<file path="src/rtl/pipelined_priority_mux.sv">
// Pipelined N-way priority multiplexer: each stage resolves one channel group and
// passes the best {hit, idx, data} so far; no-hit beats can repeat the last hit value.
module pipelined_priority_mux #(
    parameter int N      = 16,
    parameter int W      = 8,
    parameter int STAGES = 2
) (
    input  logic                 clk,
    input  logic                 rst_n,
    input  logic                 in_valid,
    output logic                 in_ready,
    input  logic [N*W-1:0]       in_data,
    input  logic [N-1:0]         in_sel,
    input  logic                 msb_first,
    input  logic                 hold_mode,
    output logic                 out_valid,
    input  logic                 out_ready,
    output logic [W-1:0]         out_data,
    output logic                 out_hit,
    output logic [$clog2(N)-1:0] out_idx
);

    localparam int G  = N / STAGES;
    localparam int IW = $clog2(N);

    typedef struct packed {
        logic          hit;
        logic [IW-1:0] idx;
        logic [W-1:0]  data;
    } part_t;

    logic              advance;
    logic [W-1:0]      hold_reg;

    logic [STAGES-1:0] stg_valid;
    logic [N-1:0]      stg_sel  [STAGES];
    logic [N*W-1:0]    stg_data [STAGES];
    logic              stg_msb  [STAGES];
    logic              stg_hold [STAGES];
    part_t             stg_part [STAGES];

    logic [STAGES-1:0] cur_valid;
    logic [N-1:0]      cur_sel  [STAGES];
    logic [N*W-1:0]    cur_data [STAGES];
    logic              cur_msb  [STAGES];
    logic              cur_hold [STAGES];
    part_t             cur_part [STAGES];
    part_t             nxt_part [STAGES];

    // Groups are visited in priority direction, so an earlier hit always wins.
    function automatic part_t resolve(
        input logic [N-1:0]   sel,
        input logic [N*W-1:0] data,
        input logic           msb,
        input int             stage,
        input part_t          carried
    );
        part_t r;
        int    grp;
        int    base;
        r    = carried;
        grp  = msb ? (STAGES - 1 - stage) : stage;
        base = grp * G;
        if (!carried.hit) begin
            if (msb) begin
                for (int j = 0; j < G; j++) begin
                    if (sel[base + j]) begin
                        r.hit  = 1'b1;
                        r.idx  = IW'(base + j);
                        r.data = data[(base + j) * W +: W];
                    end
                end
            end else begin
                for (int j = G - 1; j >= 0; j--) begin
                    if (sel[base + j]) begin
                        r.hit  = 1'b1;
                        r.idx  = IW'(base + j);
                        r.data = data[(base + j) * W +: W];
                    end
                end
            end
        end
        return r;
    endfunction

    assign advance  = !out_valid || out_ready;
    assign in_ready = advance;

    always_comb begin
        cur_valid = '0;
        for (int s = 0; s < STAGES; s++) begin
            if (s == 0) begin
                cur_valid[s] = in_valid;
                cur_sel[s]   = in_sel;
                cur_data[s]  = in_data;
                cur_msb[s]   = msb_first;
                cur_hold[s]  = hold_mode;
                cur_part[s]  = '0;
            end else begin
                cur_valid[s] = stg_valid[s-1];
                cur_sel[s]   = stg_sel[s-1];
                cur_data[s]  = stg_data[s-1];
                cur_msb[s]   = stg_msb[s-1];
                cur_hold[s]  = stg_hold[s-1];
                cur_part[s]  = stg_part[s-1];
            end
            nxt_part[s] = resolve(cur_sel[s], cur_data[s], cur_msb[s], s, cur_part[s]);
        end
    end

    // The whole pipeline shifts together; a stall freezes every stage.
    always_ff @(posedge clk) begin
        if (!rst_n) begin
            stg_valid <= '0;
            for (int s = 0; s < STAGES; s++) begin
                stg_sel[s]  <= '0;
                stg_data[s] <= '0;
                stg_msb[s]  <= 1'b0;
                stg_hold[s] <= 1'b0;
                stg_part[s] <= '0;
            end
        end else if (advance) begin
            stg_valid <= cur_valid;
            for (int s = 0; s < STAGES; s++) begin
                stg_sel[s]  <= cur_sel[s];
                stg_data[s] <= cur_data[s];
                stg_msb[s]  <= cur_msb[s];
                stg_hold[s] <= cur_hold[s];
                stg_part[s] <= nxt_part[s];
            end
        end
    end

    // Only a delivered hit updates the held value; bubbles and stalls leave it alone.
    always_ff @(posedge clk) begin
        if (!rst_n) begin
            hold_reg <= '0;
        end else if (out_valid && out_ready && out_hit) begin
            hold_reg <= stg_part[STAGES-1].data;
        end
    end

    assign out_valid = stg_valid[STAGES-1];
    assign out_hit   = stg_part[STAGES-1].hit;
    assign out_idx   = stg_part[STAGES-1].hit ? stg_part[STAGES-1].idx : '0;
    assign out_data  = stg_part[STAGES-1].hit  ? stg_part[STAGES-1].data :
                       stg_hold[STAGES-1]      ? hold_reg : '0;

endmodule

</file>
<file path="config.mk">
export PLATFORM = ihp-sg13g2
export DESIGN_NAME = pipelined_priority_mux
export DESIGN_NICKNAME = d
export VERILOG_FILES = /design/src/rtl/pipelined_priority_mux.sv
export SDC_FILE = /design/constraint.sdc
export NUM_CORES = 1
export LEC_CHECK = 0
export BUFFER_PORTS_ARGS = -buffer_cell sg13g2_buf_2
export CAP_MARGIN = 30
export CORE_ASPECT_RATIO = 0.6
export CORE_MARGIN = 22
export CORE_UTILIZATION = 60
export CTS_CLUSTER_DIAMETER = 30
export DETAILED_ROUTE_END_ITERATION = 7
export GPL_TIMING_DRIVEN = 0
export PLACE_DENSITY_LB_ADDON = 0.08
export SLEW_MARGIN = 20
export SYNTH_ARGS = -nofsm -noshare
export SYNTH_HDL_FRONTEND = slang
export SYNTH_SLANG_ARGS = --single-unit
</file>
<file path="constraint.sdc">
create_clock -name clk -period 1.4 [get_ports clk]
set_input_delay 0.14 -clock clk [delete_from_list [all_inputs] [get_ports clk]]
set_output_delay 0.14 -clock clk [all_outputs]
set_load 0.02 [all_outputs]
</file>
<file path="ihp-sg13g2_excerpts/config.mk">
# Some lines of ihp-sg13g2/config.mk
# The design's config.mk overrides what is set with ?=.
export DONT_USE_CELLS += \
sg13g2_lgcp_1 \
sg13g2_sighold \
sg13g2_slgcp_1 \
sg13g2_dfrbp_2
export IO_PLACER_V ?= Metal2
export IO_PLACER_H ?= Metal3
export MIN_ROUTING_LAYER    ?= Metal2
export MAX_ROUTING_LAYER    ?= Metal5
</file>
<file path="ihp-sg13g2_excerpts/tech.lef">
# Some lines of ihp-sg13g2/lef/sg13g2_tech.lef
LAYER Metal2
  TYPE ROUTING ;
  DIRECTION VERTICAL ;
  PITCH 0.48 ;
  WIDTH 0.20 ;
END Metal2
LAYER Metal3
  TYPE ROUTING ;
  DIRECTION HORIZONTAL ;
  PITCH 0.42 ;
  WIDTH 0.20 ;
END Metal3
LAYER Metal4
  TYPE ROUTING ;
  DIRECTION VERTICAL ;
  PITCH 0.48 ;
  WIDTH 0.20 ;
END Metal4
LAYER Metal5
  TYPE ROUTING ;
  DIRECTION HORIZONTAL ;
  PITCH 0.42 ;
  WIDTH 0.20 ;
END Metal5
# Some lines of ihp-sg13g2/lef/sg13g2_stdcell.lef
SITE CoreSite
  CLASS CORE ;
  SIZE 0.48 BY 3.78 ;
END CoreSite
</file>
<file path="ihp-sg13g2_excerpts/setRC.tcl">
# Some lines of ihp-sg13g2/setRC.tcl
# kohm/um and pF/um, for estimates until the routed wires are extracted.
set_layer_rc -layer Metal2 -resistance 2.53519E-03 -capacitance 1.69121E-04
set_layer_rc -layer Metal3 -resistance 1.54329E-03 -capacitance 1.82832E-04
set_layer_rc -layer Metal4 -resistance 6.31424E-04 -capacitance 1.66454E-04
set_layer_rc -layer Metal5 -resistance 6.84051E-04 -capacitance 8.57431E-05
set_wire_rc -signal -resistance 2.07259E-03 -capacitance 1.73072E-04
set_wire_rc -clock -resistance 2.48603E-03 -capacitance 1.44812E-04
</file>
<file path="ihp-sg13g2_excerpts/cells.lib">
/* An excerpt, not the whole library; the values are those that the flow read. Cells: for some kinds
   of gate, the type with the most total area after synthesis (run 1). Some cells of the worst setup
   path after layout (run 1) are included. Some of that path's arcs have their delay table, in full.
   Further tables are examples, with their first few index points only. Everything else is left out.
   */
/* ihp-sg13g2/lib/sg13g2_stdcell_typ_1p20V_25C.lib */
library (sg13g2_stdcell_typ_1p20V_25C) {
  delay_model : table_lookup;
  capacitive_load_unit (1,pf);
  leakage_power_unit : "1pW";
  time_unit : "1ns";
  voltage_unit : "1V";
  input_threshold_pct_fall : 50;
  input_threshold_pct_rise : 50;
  nom_temperature : 25;
  nom_voltage : 1.2;
  output_threshold_pct_fall : 50;
  output_threshold_pct_rise : 50;
  slew_lower_threshold_pct_fall : 20;
  slew_lower_threshold_pct_rise : 20;
  slew_upper_threshold_pct_fall : 80;
  slew_upper_threshold_pct_rise : 80;
  operating_conditions (sg13g2_stdcell_typ_1p20V_25C) {
    process : 1;
    temperature : 25;
    voltage : 1.2;
  }
  power_lut_template (POWER_7x7ds1) {
    variable_1 : input_transition_time;
    variable_2 : total_output_net_capacitance;
  }
  lu_table_template (TIMING_DELAY_7x7ds1) {
    variable_1 : input_net_transition;
    variable_2 : total_output_net_capacitance;
  }
  power_lut_template (passive_POWER_7x1ds1) {
    variable_1 : input_transition_time;
  }
  cell (sg13g2_a21oi_1) {
    area : 9.072;
    cell_leakage_power : 114.477;
    pin (Y) {
      direction : "output";
      function : "!((A1*A2)+B1)";
      max_capacitance : 0.3;
    }
    pin (A1) {
      direction : "input";
      capacitance : 0.00301392;
    }
    pin (A2) {
      direction : "input";
      capacitance : 0.00304949;
    }
    pin (B1) {
      direction : "input";
      capacitance : 0.00287829;
    }
  }
  cell (sg13g2_dfrbpq_1) {
    area : 48.9888;
    cell_leakage_power : 510.516;
    pin (Q) {
      direction : "output";
      function : "IQ";
      max_capacitance : 0.3;
    }
    pin (CLK) {
      direction : "input";
      capacitance : 0.00276968;
      internal_power () {
        rise_power (passive_POWER_7x1ds1) {
          index_1 ("0.0186, 0.0966");
          values ( \
            "0.0110468, 0.0106605" \
          );
        }
      }
    }
    pin (D) {
      direction : "input";
      capacitance : 0.00141962;
    }
    pin (RESET_B) {
      direction : "input";
      capacitance : 0.00508666;
    }
    ff (IQ,IQN) {
      clear : "RESET_B'";
      clocked_on : "CLK";
      next_state : "D";
    }
  }
  cell (sg13g2_nand2_1) {
    area : 7.2576;
    cell_leakage_power : 81.2456;
    pin (Y) {
      direction : "output";
      function : "!(A*B)";
      max_capacitance : 0.3;
      internal_power () {
        related_pin : "B";
        rise_power (POWER_7x7ds1) {
          index_1 ("0.0186, 0.0966");
          index_2 ("0.001, 0.0234, 0.039");
          values ( \
            "0.00191815, 0.00206323, 0.00203896", \
            "0.00176814, 0.00192937, 0.00193448" \
          );
        }
      }
    }
    pin (A) {
      direction : "input";
      capacitance : 0.00288593;
    }
    pin (B) {
      direction : "input";
      capacitance : 0.00297812;
    }
  }
  cell (sg13g2_nand3_1) {
    area : 9.072;
    pin (Y) {
      direction : "output";
      function : "!(A*B*C)";
      max_capacitance : 0.3;
      timing () {
        related_pin : "C";
        timing_sense : negative_unate;
        timing_type : combinational;
        cell_fall (TIMING_DELAY_7x7ds1) {
          index_1 ("0.0186, 0.0966, 0.174, 0.3294, 0.6408, 1.263, 2.5074");
          index_2 ("0.001, 0.0234, 0.039, 0.0648, 0.108, 0.18, 0.3");
          values ( \
            "0.0571511, 0.192513, 0.285443, 0.439264, 0.696317, 1.12471, 1.839", \
            "0.0828929, 0.223763, 0.317191, 0.471129, 0.728545, 1.15743, 1.87152", \
            "0.099889, 0.250183, 0.344842, 0.499122, 0.756678, 1.18554, 1.8998", \
            "0.123249, 0.295429, 0.395541, 0.55316, 0.811579, 1.24064, 1.95658", \
            "0.153729, 0.37037, 0.482429, 0.65214, 0.919915, 1.35218, 2.06685", \
            "0.191117, 0.4857, 0.621321, 0.817591, 1.11162, 1.56554, 2.29138", \
            "0.248953, 0.650458, 0.832689, 1.07665, 1.42319, 1.93123, 2.70611" \
          );
        }
      }
    }
    pin (A) {
      direction : "input";
      capacitance : 0.00287977;
    }
    pin (B) {
      direction : "input";
      capacitance : 0.00300949;
    }
    pin (C) {
      direction : "input";
      capacitance : 0.00297917;
    }
  }
  cell (sg13g2_nor2_1) {
    area : 7.2576;
    pin (Y) {
      direction : "output";
      function : "!(A+B)";
      max_capacitance : 0.3;
      timing () {
        related_pin : "A";
        timing_sense : negative_unate;
        timing_type : combinational;
        cell_rise (TIMING_DELAY_7x7ds1) {
          index_1 ("0.0186, 0.0966, 0.174, 0.3294, 0.6408, 1.263, 2.5074");
          index_2 ("0.001, 0.0234, 0.039, 0.0648, 0.108, 0.18, 0.3");
          values ( \
            "0.0419479, 0.172917, 0.262696, 0.410879, 0.65908, 1.07259, 1.76256", \
            "0.0656106, 0.20404, 0.294121, 0.442904, 0.691418, 1.10509, 1.79543", \
            "0.078468, 0.231196, 0.322426, 0.471306, 0.720053, 1.13415, 1.82326", \
            "0.0942048, 0.278964, 0.376611, 0.528871, 0.778382, 1.19248, 1.88214", \
            "0.113173, 0.354733, 0.468592, 0.635964, 0.89528, 1.31255, 2.0027", \
            "0.138483, 0.462657, 0.607311, 0.806095, 1.09842, 1.54006, 2.23976", \
            "0.171975, 0.607649, 0.801928, 1.06065, 1.41535, 1.92632, 2.68189" \
          );
        }
      }
    }
    pin (A) {
      direction : "input";
      capacitance : 0.00304068;
    }
    pin (B) {
      direction : "input";
      capacitance : 0.00291906;
    }
  }
  cell (sg13g2_o21ai_1) {
    area : 9.072;
    pin (Y) {
      direction : "output";
      function : "!((A1+A2)*B1)";
      max_capacitance : 0.3;
      timing () {
        related_pin : "A1";
        timing_sense : negative_unate;
        timing_type : combinational;
        cell_rise (TIMING_DELAY_7x7ds1) {
          index_1 ("0.0186, 0.0966, 0.174, 0.3294, 0.6408, 1.263, 2.5074");
          index_2 ("0.001, 0.0234, 0.039, 0.0648, 0.108, 0.18, 0.3");
          values ( \
            "0.0668415, 0.223627, 0.330984, 0.508018, 0.804765, 1.29807, 2.12143", \
            "0.0953483, 0.256032, 0.363672, 0.540956, 0.837477, 1.33134, 2.15476", \
            "0.113884, 0.283765, 0.391799, 0.569293, 0.86581, 1.36012, 2.18272", \
            "0.14018, 0.334521, 0.447091, 0.626565, 0.923634, 1.41808, 2.24234", \
            "0.177062, 0.419033, 0.545726, 0.737104, 1.04045, 1.5361, 2.35958", \
            "0.230108, 0.545586, 0.69841, 0.92049, 1.25197, 1.76604, 2.59242", \
            "0.311662, 0.729801, 0.929623, 1.20332, 1.59581, 2.17108, 3.04503" \
          );
        }
      }
    }
    pin (A1) {
      direction : "input";
      capacitance : 0.00337155;
    }
    pin (A2) {
      direction : "input";
      capacitance : 0.0033406;
    }
    pin (B1) {
      direction : "input";
      capacitance : 0.00320963;
    }
  }
}
</file>
# [Cells and area after synthesis (run 1), for the excerpt's cell types]
[synth_cells_by_type] lib_cell="dfrbpq_1" count=183 total_area_um2=8965.0
[synth_cells_by_type] lib_cell="nand2_1" count=412 total_area_um2=2990.1
[synth_cells_by_type] lib_cell="a21oi_1" count=208 total_area_um2=1887.0
[synth_cells_by_type] lib_cell="o21ai_1" count=108 total_area_um2=979.8
[synth_cells_by_type] lib_cell="nor2_1" count=50 total_area_um2=362.9
[synth_cells_by_type] lib_cell="nand3_1" count=33 total_area_um2=299.4
[synth_cells_by_type] lib_cell="other types (34)" count=596 total_area_um2=7305.6
[synth_cells_by_type] lib_cell="all cells" count=1590 total_area_um2=22789.7

# [Cell delays on the worst setup path of the routed design (run 1)]
# Loads are pin plus wire capacitance. Wire resistance can move a delay away from a plain table lookup.
[layout_launch] path_kind="reg2reg" launch_clock_arrival_ns=0.3800
[layout_arcs] lib_cell="dfrbpq_2" arc="CLK->Q" edges="rise->fall" wire_delay_in_ns=0.0000 input_transition_ns=0.0252 output_load_pF=0.0194 cell_delay_ns=0.1949
[layout_arcs] lib_cell="buf_16" arc="A->X" edges="fall->fall" wire_delay_in_ns=0.0002 input_transition_ns=0.0424 output_load_pF=0.0883 cell_delay_ns=0.0873
[layout_arcs] lib_cell="buf_16" arc="A->X" edges="fall->fall" wire_delay_in_ns=0.0076 input_transition_ns=0.0351 output_load_pF=0.0280 cell_delay_ns=0.0758
[layout_arcs] lib_cell="buf_16" arc="A->X" edges="fall->fall" wire_delay_in_ns=0.0004 input_transition_ns=0.0216 output_load_pF=0.0711 cell_delay_ns=0.0761
[layout_arcs] lib_cell="buf_8" arc="A->X" edges="fall->fall" wire_delay_in_ns=0.0013 input_transition_ns=0.0284 output_load_pF=0.0805 cell_delay_ns=0.0944
[layout_arcs] lib_cell="buf_16" arc="A->X" edges="fall->fall" wire_delay_in_ns=0.0016 input_transition_ns=0.0451 output_load_pF=0.0979 cell_delay_ns=0.0909
[layout_arcs] lib_cell="nor2_1" arc="A->Y" edges="fall->rise" wire_delay_in_ns=0.0056 input_transition_ns=0.0356 output_load_pF=0.0229 cell_delay_ns=0.1766
[layout_arcs] lib_cell="nand3_1" arc="C->Y" edges="rise->fall" wire_delay_in_ns=0.0007 input_transition_ns=0.2022 output_load_pF=0.0093 cell_delay_ns=0.1610
[layout_arcs] lib_cell="and4_1" arc="D->X" edges="fall->fall" wire_delay_in_ns=0.0001 input_transition_ns=0.1094 output_load_pF=0.0351 cell_delay_ns=0.2065
[layout_arcs] lib_cell="a221oi_1" arc="B1->Y" edges="fall->rise" wire_delay_in_ns=0.0014 input_transition_ns=0.1169 output_load_pF=0.0100 cell_delay_ns=0.2096
[layout_arcs] lib_cell="o21ai_1" arc="B1->Y" edges="rise->fall" wire_delay_in_ns=0.0002 input_transition_ns=0.1864 output_load_pF=0.0116 cell_delay_ns=0.1296
[layout_arcs] lib_cell="o21ai_1" arc="A1->Y" edges="fall->rise" wire_delay_in_ns=0.0002 input_transition_ns=0.1045 output_load_pF=0.0086 cell_delay_ns=0.1518
[layout_path_end] arrival_ns=2.0540 t_required_ns=1.6355 path_slack_ns=-0.4185

==> reports/metrics.csv, run 1 <==
metric,value,unit
outcome,"finished, violations left",
failing checks,"max-fanout violations, negative setup slack",
CTS Buf Count,49,
Initial Utilization,0.615,
fmax,0.550,GHz
Hold WC Path Type,in -> reg,
skew final,11.0,ps
final setup margin,-419,ps
1st-iter DRT viols,3367,
Final Hold Fails,0,
r2r endpoint,stg_part[0][19],
FILL cells,1206,
fin nets,2466,
crit path launch,stg_msb[0],
Syn Inst Count,1590,
"Clk pin slew, worst setup/hold paths",30,ps
synthesized cell area,22800,sq um
Layout area overhead,41.6,%
clock latency on the worst-skew pair,390,ps
Via density,7.66,
"commonest non-fill, non-tap cells in the layout","411 x nand2_1, 226 x buf_2, 204 x a21oi_1",
CTS tree,built,
wire length on Metal4,17600,um
initial antenna violation count,0,
sequential element share of the synthesized area,0.393,
Critical Path Source Type,flop,
PD cells,494,nW/um^2
reg2reg path depth,11,
CP Max Fanout,8,
peak supply drop,15600,uV
Largest Register,stg_data,
remaining global-route overflow,0,
first-pass GRT wire length,132000,um
DRT Wirelength,101000,um
Tightest Pin Transition,472,ps
Core Region,37100,sq um
Rows,39,
R2R setup slack,-420,ps
Root Buffer,buf_8,
CTS Sinks,183,
DP HPWL,67600,um
"most common cell after layout, fill and taps aside",nand2_1,
ratio of cells with drive above 1 in the final layout,0.195,
vias in the first global route,16000,
Ports,165,
Worst setup EP type,flop,
Total Routing Usage GR,0.207,
CP Data Arrival Time,2050,ps
crit path time final,1820,ps
Final Util,0.870,
via count,17800,
"Setup violations, final",26,
WS Path Type,reg -> reg,
LEAKAGE,628,nW
post-synth top area share,0.393,
synth unique cells,40,
pre-CTS setup slack,-1230,ps
Metal3 Wirelength,39400,um
# Taps,0,
die area,57600,sq um
WHS Endpoint,stg_sel[0][4],
largest registers,"stg_data x128, stg_part x26, stg_sel x16",
die width,296,um
ANT cells,0,
FF/Latch Area,8970,sq um
RSZ-0062 raised after global routing,yes,
wire length on Metal2,36300,um
"Avg Cell Area, Syn",14.3,sq um
RePlAce Congestion,0.686,
Clock Path Buffers,3,
DRT Pass-1 Iters,6,
Final Slew Violations,0,
largest net degree at the start of global routing,17,
Largest register FFs,128,
most area-hungry cell type in the Yosys netlist,dfrbpq_1,
top area cells in the synthesized netlist,"dfrbpq_1 39%, nand2_1 13%, a21oi_1 8.3%, mux2_1 4.7%, o21ai_1 4.3%",
y dimension of the die,195,um
hold_sp,in_sel[4],
WL/cell,43.3,um
reg2reg start,stg_msb[0],
Hold Path Stages,3,
H-tree depth,5,
Slew Limit Headroom,0.812,
Port Buffer Count,160,
Critical Path RT,1640,ps
ANT nets after route,0,
max-fanout violation count,1,
Max-Cap Viols,0,
Ys Warns,1,
DRC errors left,0,
area of the multi-input gates,12000,sq um
Yosys reg bits,183,
Final Cycle Share,1.30,
[power by group]
part	internal, mW	switching (mW)
Sequential	7.42	0.215
Clock	3.42	1.89
Combinational	1.27	1.71
[layout make-up]
| type | instances | area share |
|---|---|---|
| repair buffers | 496 | 0.192 |
| flip-flops and latches | 183 | 0.278 |
| multi-input cells | 1244 | 0.373 |
| clock inverters | 9 | 0.00152 |
| clock buffers | 49 | 0.0466 |
| plain buffers | 146 | 0.0651 |
| inverters | 13 | 0.00264 |
| tie cells | 183 | 0.0412 |
[stage by stage]
stage	std cells	hold slack [ps]	TNS [ps]	instance area [sq um]	total power [mW]
after CTS	2291	2.14	-1880	31700	15.3
after detailed placement	2051	287	-93730	26400	9.78
after global placement	1932	276	-2490	25600	9.62
final	2323	76.6	-3360	32300	15.9
after global routing	2323	25.9	-2620	32300	16.1
after floorplan	1772	250	0	24100	8.82
[repair_timing]
action	CTS	global route
resized for setup	165	60
hold buffers	142	0
setup endpoints to repair	183	77
pin swaps	34	54
setup buffers	41	35
endpoints found under the hold margin	142	0
[kinds of logic after synthesis]
family,after synthesis,synth area share
AO/OA/AOI/OAI,485,0.219
buffers and inverters,162,0.0831
flip-flops,183,0.393
multiplexers,62,0.0504
other,1,0.000318
AND/OR/NAND/NOR,697,0.254
[cells in the mapped netlist (all sizes together)]
cell and n:
nand2 414, a21oi 214, dfrbpq 183, buf 149, o21ai 108, a22oi 75, mux2 61, a221oi 59
nor2 59, and2 49, nand3 33, nor2b 33, a21o 29, nor3 25, nand2b 16, nand3b 16
and3 15, or2 15, inv 13, nand4 6, or4 6, and4 5, nor4 4, mux4 1
or3 1, tiehi 1
[critical path, cell delays in order (launching register included)]
cell	delay (ps)
dfrbpq_2	190
buf_16	90
buf_16	80
buf_16	80
buf_8	90
buf_16	90
nor2_1	180
nand3_1	160
and4_1	210
a221oi_1	210
o21ai_1	130
o21ai_1	150
[worst max path at each step]
stage | cells past startpoint | slack (ps) | end
3_5_place_dp | 13 | -1230 | stg_part[0][15]
6_report | 11 | -420 | stg_part[0][19]
2_1_floorplan | 9 | 210 | stg_part[0][17]
3_3_place_gp | 8 | -420 | stg_part[0][17]
5_1_grt | 11 | -360 | stg_part[0][19]
4_1_cts | 11 | -260 | stg_part[0][20]
[layer usage]
layer	global-route usage	vias to the layer above	share of wire
Metal2	0.432	7792	0.36
Metal1	-	6999	-
Metal3	0.319	2422	0.39
Metal5	0.0393	-	0.071
Metal4	0.0512	571	0.18
Power figures use the tool's default switching activity.
==> inputs of run 2 (changes only) <==
--- a/config.mk
+++ b/config.mk
@@ -5,6 +5,7 @@
 export SDC_FILE = /design/constraint.sdc
 export NUM_CORES = 1
 export LEC_CHECK = 0
+export ABC_CLOCK_PERIOD_IN_PS = 1400
 export BUFFER_PORTS_ARGS = -buffer_cell sg13g2_buf_2
 export CAP_MARGIN = 30
 export CORE_ASPECT_RATIO = 0.6
@@ -13,7 +14,7 @@
 export CTS_CLUSTER_DIAMETER = 30
 export DETAILED_ROUTE_END_ITERATION = 7
 export GPL_TIMING_DRIVEN = 0
-export PLACE_DENSITY_LB_ADDON = 0.08
+export PLACE_DENSITY = 0.93
 export SLEW_MARGIN = 20
 export SYNTH_ARGS = -nofsm -noshare
 export SYNTH_HDL_FRONTEND = slang
==> reports/metrics.csv, run 2 (same netlist as run 1, synthesis figures left out) <==
metric,value,unit,change
outcome,"finished, violations left",,
failing checks,"design-rule violations, max-fanout violations, negative setup slack",,
Hold Path Stages,3,,unchanged
Largest Register,stg_data,,
skew final,23.8,ps,+12.9 ps
crit path time final,1880,ps,+60.3 ps
DRC errors left,132,,+132
CTS Buf Count,49,,unchanged
WHS,40.7,ps,-36.0 ps
Initial Utilization,0.615,,unchanged
"commonest non-fill, non-tap cells in the layout","405 x nand2_1, 229 x buf_2, 194 x a21oi_1",,
Max-Cap Viols,0,,unchanged
Total Routing Usage GR,0.233,,+0.0258
1st-iter DRT viols,4996,,+48%
Port Buffer Count,160,,unchanged
WL/cell,51.3,um,+18%
CP Data Arrival Time,2120,ps,+70 ps
fin nets,2471,,+0.20%
die width,296,um,unchanged
Critical Path RT,1650,ps,about the same
Final Hold Fails,0,,unchanged
reg2reg path depth,10,,-1
clock latency on the worst-skew pair,420,ps,+30 ps
vias in the first global route,17400,,+8.5%
peak supply drop,18000,uV,+16%
max-fanout violation count,1,,unchanged
Tot Pwr,16.4,mW,+2.9%
ratio of cells with drive above 1 in the final layout,0.212,,+0.0176
y dimension of the die,195,um,unchanged
DP HPWL,66900,um,-0.98%
fmax,0.532,GHz,-3.2%
CP max stage cell,a221oi_1,,
"Setup violations, final",40,,+54%
Hold WC Path Type,in -> reg,,
CP Max Fanout,8,,unchanged
R2R setup slack,-480,ps,-60 ps
sum of negative setup slack,-5790,ps,-2430 ps
WS Path Type,reg -> reg,,
Root Buffer,buf_8,,
Tightest Pin Transition,497,ps,+24.5 ps
WHS Endpoint,stg_sel[0][0],,
CP Cell Sequence,"buf_4, buf_2, buf_1, a221oi_1, buf_1, buf_1, buf_1, a22oi_1, nand3b_1, o21ai_1",,
CTS tree,built,,
final setup margin,-479,ps,-60.3 ps
DRT Pass-1 Iters,8,,+2
Largest register FFs,128,,unchanged
Core Region,37100,sq um,unchanged
ANT cells,0,,unchanged
Final Slew Violations,0,,unchanged
H-tree depth,5,,unchanged
Worst setup EP type,flop,,
RSZ-0062 raised after global routing,yes,,
largest registers,"stg_data x128, stg_part x26, stg_sel x16",,
largest net degree at the start of global routing,17,,unchanged
ANT nets after route,0,,unchanged
Rows,39,,unchanged
Critical Path Source Type,flop,,
RePlAce Congestion,0.717,,+4.6%
crit path launch,stg_sel[0][8],,
# Taps,0,,unchanged
hold_sp,in_sel[0],,
first-pass GRT wire length,148000,um,+12%
Slew Limit Headroom,0.802,,-0.00978
LEAKAGE,675,nW,+7.5%
initial antenna violation count,0,,unchanged
Via density,8.73,,+14%
die area,57600,sq um,unchanged
r2r endpoint,stg_part[0][18],,
cell mode on critical path,buf_1,,
Layout area overhead,43.5,%,
remaining global-route overflow,0,,unchanged
via count,20300,,+14%
Clock Path Buffers,3,,unchanged
Final Cycle Share,1.34,,+0.0431
CTS Sinks,183,,unchanged
"Clk pin slew, worst setup/hold paths",30,ps,about the same
PD cells,501,nW/um^2,+1.5%
"most common cell after layout, fill and taps aside",nand2_1,,
DRT Wirelength,119000,um,+19%
Critical Path Max Stage Delay,290,ps,+80 ps
Ports,165,,unchanged
reg2reg start,stg_sel[0][8],,
-- run 2: cell types whose count changed in the layout (fill, tap and decap cells not counted), sizes merged --
cell / delta
buf: +5
dlygate4sd2: +2
dlygate4sd3: -2
-- run 2: layout make-up --
class | instances | area (sq um)
timing repair buffer | 501 | 6480
multi-input combinational | 1244 | 12200
tie | 183 | 1330
inverter | 13 | 90.7
sequential | 183 | 8970
fill | 848 | 4370
clock inverter | 9 | 49.0
clock buffer | 49 | 1500
buffer | 146 | 2140
-- run 2: metal layers --
| metal | up-vias | routed length, um | part of all wire | global-route usage |
|---|---|---|---|---|
| Metal4 | 1331 | 28800 | 0.24 | 0.108 |
| Metal5 | - | 12400 | 0.10 | 0.0498 |
| Metal1 | 6993 | - | - | - |
| Metal2 | 8576 | 38300 | 0.32 | 0.478 |
| Metal3 | 3425 | 39800 | 0.33 | 0.320 |
-- run 2: how the worst max path moves through the flow --
stage	slack, ps	depth (start not counted)	endpoint
2_1_floorplan	210	9	stg_part[0][17]
3_3_place_gp	-280	9	stg_part[0][15]
3_5_place_dp	-1170	13	stg_part[0][13]
4_1_cts	-200	11	stg_part[0][20]
5_1_grt	-460	10	stg_part[0][18]
6_report	-480	10	stg_part[0][18]
-- run 2: power by group --
group          internal [mW]  total (mW)  switching [mW]
sequential              7.42        7.67           0.247
combinational           1.34        3.31            1.97
clock                   3.43        5.41            1.98
total                   12.2        16.4            4.20
-- run 2: critical path, delay by kind of cell (launching register included) --
kind | cells | cell delay [ps]
AND/OR/NAND/NOR | 1 | 130
buffers and inverters | 6 | 800
AO/OA/AOI/OAI | 3 | 590
flip-flops | 1 | 180
-- run 2: stage by stage --
step                 util  std cells  instance area [sq um]  setup WS, ps
floorplan               -       1772                  24100           207
global placement    0.689       1932                  25600          -277
detailed placement  0.713       2051                  26400         -1170
CTS                 0.866       2311                  32100          -199
global route        0.882       2328                  32700          -456
finish              0.882       2328                  32700          -479
-- run 2: what timing repair did --
item	4_1_cts	5_1_grt
pin swaps	45	66
resized for setup	192	104
setup buffers	60	24
hold buffers	142	0
setup endpoints to repair	183	128
hold endpoints to repair	142	0
==> inputs of run 3 (changes only) <==
--- a/config.mk
+++ b/config.mk
@@ -5,16 +5,17 @@
 export SDC_FILE = /design/constraint.sdc
 export NUM_CORES = 1
 export LEC_CHECK = 0
-export ABC_CLOCK_PERIOD_IN_PS = 1400
+export ABC_CLOCK_PERIOD_IN_PS = 2400
 export BUFFER_PORTS_ARGS = -buffer_cell sg13g2_buf_2
 export CAP_MARGIN = 30
 export CORE_ASPECT_RATIO = 0.6
 export CORE_MARGIN = 22
-export CORE_UTILIZATION = 60
+export CORE_UTILIZATION = 64
 export CTS_CLUSTER_DIAMETER = 30
 export DETAILED_ROUTE_END_ITERATION = 7
 export GPL_TIMING_DRIVEN = 0
-export PLACE_DENSITY = 0.93
+export PLACE_DENSITY = 0.95
+export RECOVER_POWER = 25
 export SLEW_MARGIN = 20
 export SYNTH_ARGS = -nofsm -noshare
 export SYNTH_HDL_FRONTEND = slang
==> constraint.sdc (replaced) <==
create_clock -name clk -period 2.4 [get_ports clk]
set_input_delay 0.24 -clock clk [delete_from_list [all_inputs] [get_ports clk]]
set_output_delay 0.24 -clock clk [all_outputs]
set_load 0.02 [all_outputs]
==> reports/metrics.csv, run 3 (same netlist as run 1, synthesis figures left out) <==
metric,value,unit,change
Critical Path Source Type,flop,,
WL/cell,39.1,um,-24%
peak supply drop,9280,uV,-48%
reg2reg path depth,12,,+2
LEAKAGE,631,nW,-6.4%
Total Routing Usage GR,0.195,,-0.0376
"Clk pin slew, worst setup/hold paths",30,ps,about the same
first-pass GRT wire length,117000,um,-21%
WHS,39.2,ps,-1.42 ps
CP Cell Sequence,"buf_16, buf_16, buf_2, buf_8, buf_1, buf_4, buf_1, and2_1, a21oi_1, a221oi_1, nor3_1, o21ai_1",,
initial antenna violation count,0,,unchanged
failing checks,"max-fanout violations, negative setup slack",,
# Taps,0,,unchanged
logic gate share of total power,0.150,,-0.052
Core Region,35000,sq um,-5.7%
DRC errors left,0,,-100%
P_sw,1.99,mW,-53%
# Post-CTS Setup Buffers,0,,-100%
Final Cycle Share,1.04,,-0.298
largest net degree at the start of global routing,17,,unchanged
WHS Endpoint,stg_data[0][87],,
Largest register FFs,128,,unchanged
outcome,"finished, violations left",,
Final Hold Fails,0,,unchanged
Final Non-Filler Cells,2109,,-9.4%
sum of negative setup slack,-204,ps,+5590 ps
Root Buffer,buf_8,,
die area,54700,sq um,-5.1%
Final Slew Violations,0,,unchanged
skew final,7.87,ps,-16.0 ps
vias in the first global route,14700,,-16%
via count,15300,,-25%
H-tree depth,5,,unchanged
clock latency on the worst-skew pair,380,ps,-40 ps
Port Buffer Count,160,,unchanged
final setup margin,-106,ps,+373 ps
crit path time final,2510,ps,+627 ps
CP max stage cell,a221oi_1,,
"most common cell after layout, fill and taps aside",nand2_1,,
placed cell areas,26400,sq um,unchanged
CTS Sinks,183,,unchanged
1st-iter DRT viols,2090,,-58%
fin area,28000,sq um,-15%
WS Path Type,reg -> reg,,
CTS Buf Count,49,,unchanged
DP HPWL,66600,um,-0.43%
ANT cells,0,,unchanged
Initial Utilization,0.652,,+0.0373
Critical Path RT,2630,ps,+980 ps
CP Max Fanout,8,,unchanged
r2r endpoint,stg_part[0][19],,
Critical Path Max Stage Delay,350,ps,+60 ps
Layout area overhead,22.7,%,
reg2reg start,stg_msb[0],,
Max-Cap Viols,0,,unchanged
Clock Path Buffers,3,,unchanged
Slew Limit Headroom,0.833,,+0.0310
RSZ-0062 raised after global routing,no,,
PD cells,315,nW/um^2,-37%
Internal Pwr Total,6.80,mW,-44%
ANT nets after route,0,,unchanged
fin nets,2252,,-8.9%
y dimension of the die,190,um,-2.5%
sequential power share,0.505,,+0.037
Hold Path Stages,3,,unchanged
Worst setup EP type,flop,,
DRT Pass-1 Iters,5,,-3
FILL cells,1461,,+72%
ratio of cells with drive above 1 in the final layout,0.153,,-0.0595
R2R setup slack,-110,ps,+370 ps
net switching share of the total power,0.227,,-0.0296
fmax,0.399,GHz,-25%
"Setup violations, final",2,,-95%
CP Data Arrival Time,2740,ps,+620 ps
hold_sp,in_data[87],,
Largest Register,stg_data,,
CTS tree,built,,
RePlAce Congestion,0.708,,-1.3%
largest registers,"stg_data x128, stg_part x26, stg_sel x16",,
Tightest Pin Transition,419,ps,-77.7 ps
Ports,165,,unchanged
Via density,7.26,,-17%
remaining global-route overflow,0,,unchanged
CTS Hold Bufs,0,,-100%
DRT Wirelength,82500,um,-31%
clock network power share,0.345,,+0.015
Hold WC Path Type,in -> reg,,
Placed Cells,2051,,unchanged
Rows,38,,-2.6%
"commonest non-fill, non-tap cells in the layout","412 x nand2_1, 208 x a21oi_1, 190 x buf_1",,
max-fanout violation count,1,,unchanged
die width,288,um,-2.7%
==> run 3: critical path, delay by kind of cell (launching register included) <==
family	cells	cell delay (ps)
flip-flops	1	210
buffers and inverters	7	1310
AO/OA/AOI/OAI	3	560
AND/OR/NAND/NOR	2	260
==> run 3: timing repair <==
action / CTS / global route
endpoints found under the setup margin: 8 / 1
hold endpoints to repair: 0 / 0
resized for setup: 3 / 1
==> run 3: power by group through the flow <==
| stage | clock network [mW] | registers, mW | logic (mW) |
|---|---|---|---|
| after global placement | 0 | 4.46 | 1.12 |
| after floorplan | 0 | 4.42 | 0.731 |
| final | 3.03 | 4.45 | 1.32 |
| after global routing | 3.14 | 4.45 | 1.35 |
| after CTS | 3.00 | 4.44 | 1.24 |
| after detailed placement | 0 | 4.47 | 1.22 |
==> run 3: layout make-up <==
| class | instances | area (sq um) | share of cell area |
|---|---|---|---|
| Multi-Input combinational cell | 1244 | 11900 | 0.426 |
| Sequential cell | 183 | 8960 | 0.321 |
| Timing Repair Buffer | 279 | 2300 | 0.0822 |
| Buffer | 149 | 1820 | 0.0650 |
| Clock buffer | 49 | 1500 | 0.0538 |
| Tie cell | 183 | 1330 | 0.0475 |
| Inverter | 13 | 78.0 | 0.00279 |
| Clock inverter | 9 | 49.0 | 0.00175 |
==> run 3: stage by stage <==
stage / setup slack, ps / util / power [mW]
final: -106 / 0.800 / 8.80
after global routing: 6.85 / 0.800 / 8.94
after CTS: 55.1 / 0.801 / 8.68
after detailed placement: -177 / 0.756 / 5.69
after global placement: 701 / 0.731 / 5.58
after floorplan: 1210 / - / 5.15
==> run 3: how the worst max path moves through the flow <==
stage                     from               to  slack, ps  cells past startpoint
finish              stg_msb[0]  stg_part[0][19]       -110                     12
global route        stg_msb[0]  stg_part[0][15]          7                     12
CTS                 stg_msb[0]  stg_part[0][13]         60                     13
detailed placement  stg_msb[0]  stg_part[0][13]       -180                     13
global placement    stg_msb[0]  stg_part[0][17]        700                      8
floorplan           stg_msb[0]  stg_part[0][17]       1210                      9
==> run 3: routing by layer <==
metal	wire (um)	track usage
Metal2	30300	0.402
Metal3	34400	0.310
Metal4	11700	0.0381
Metal5	6060	0.0399
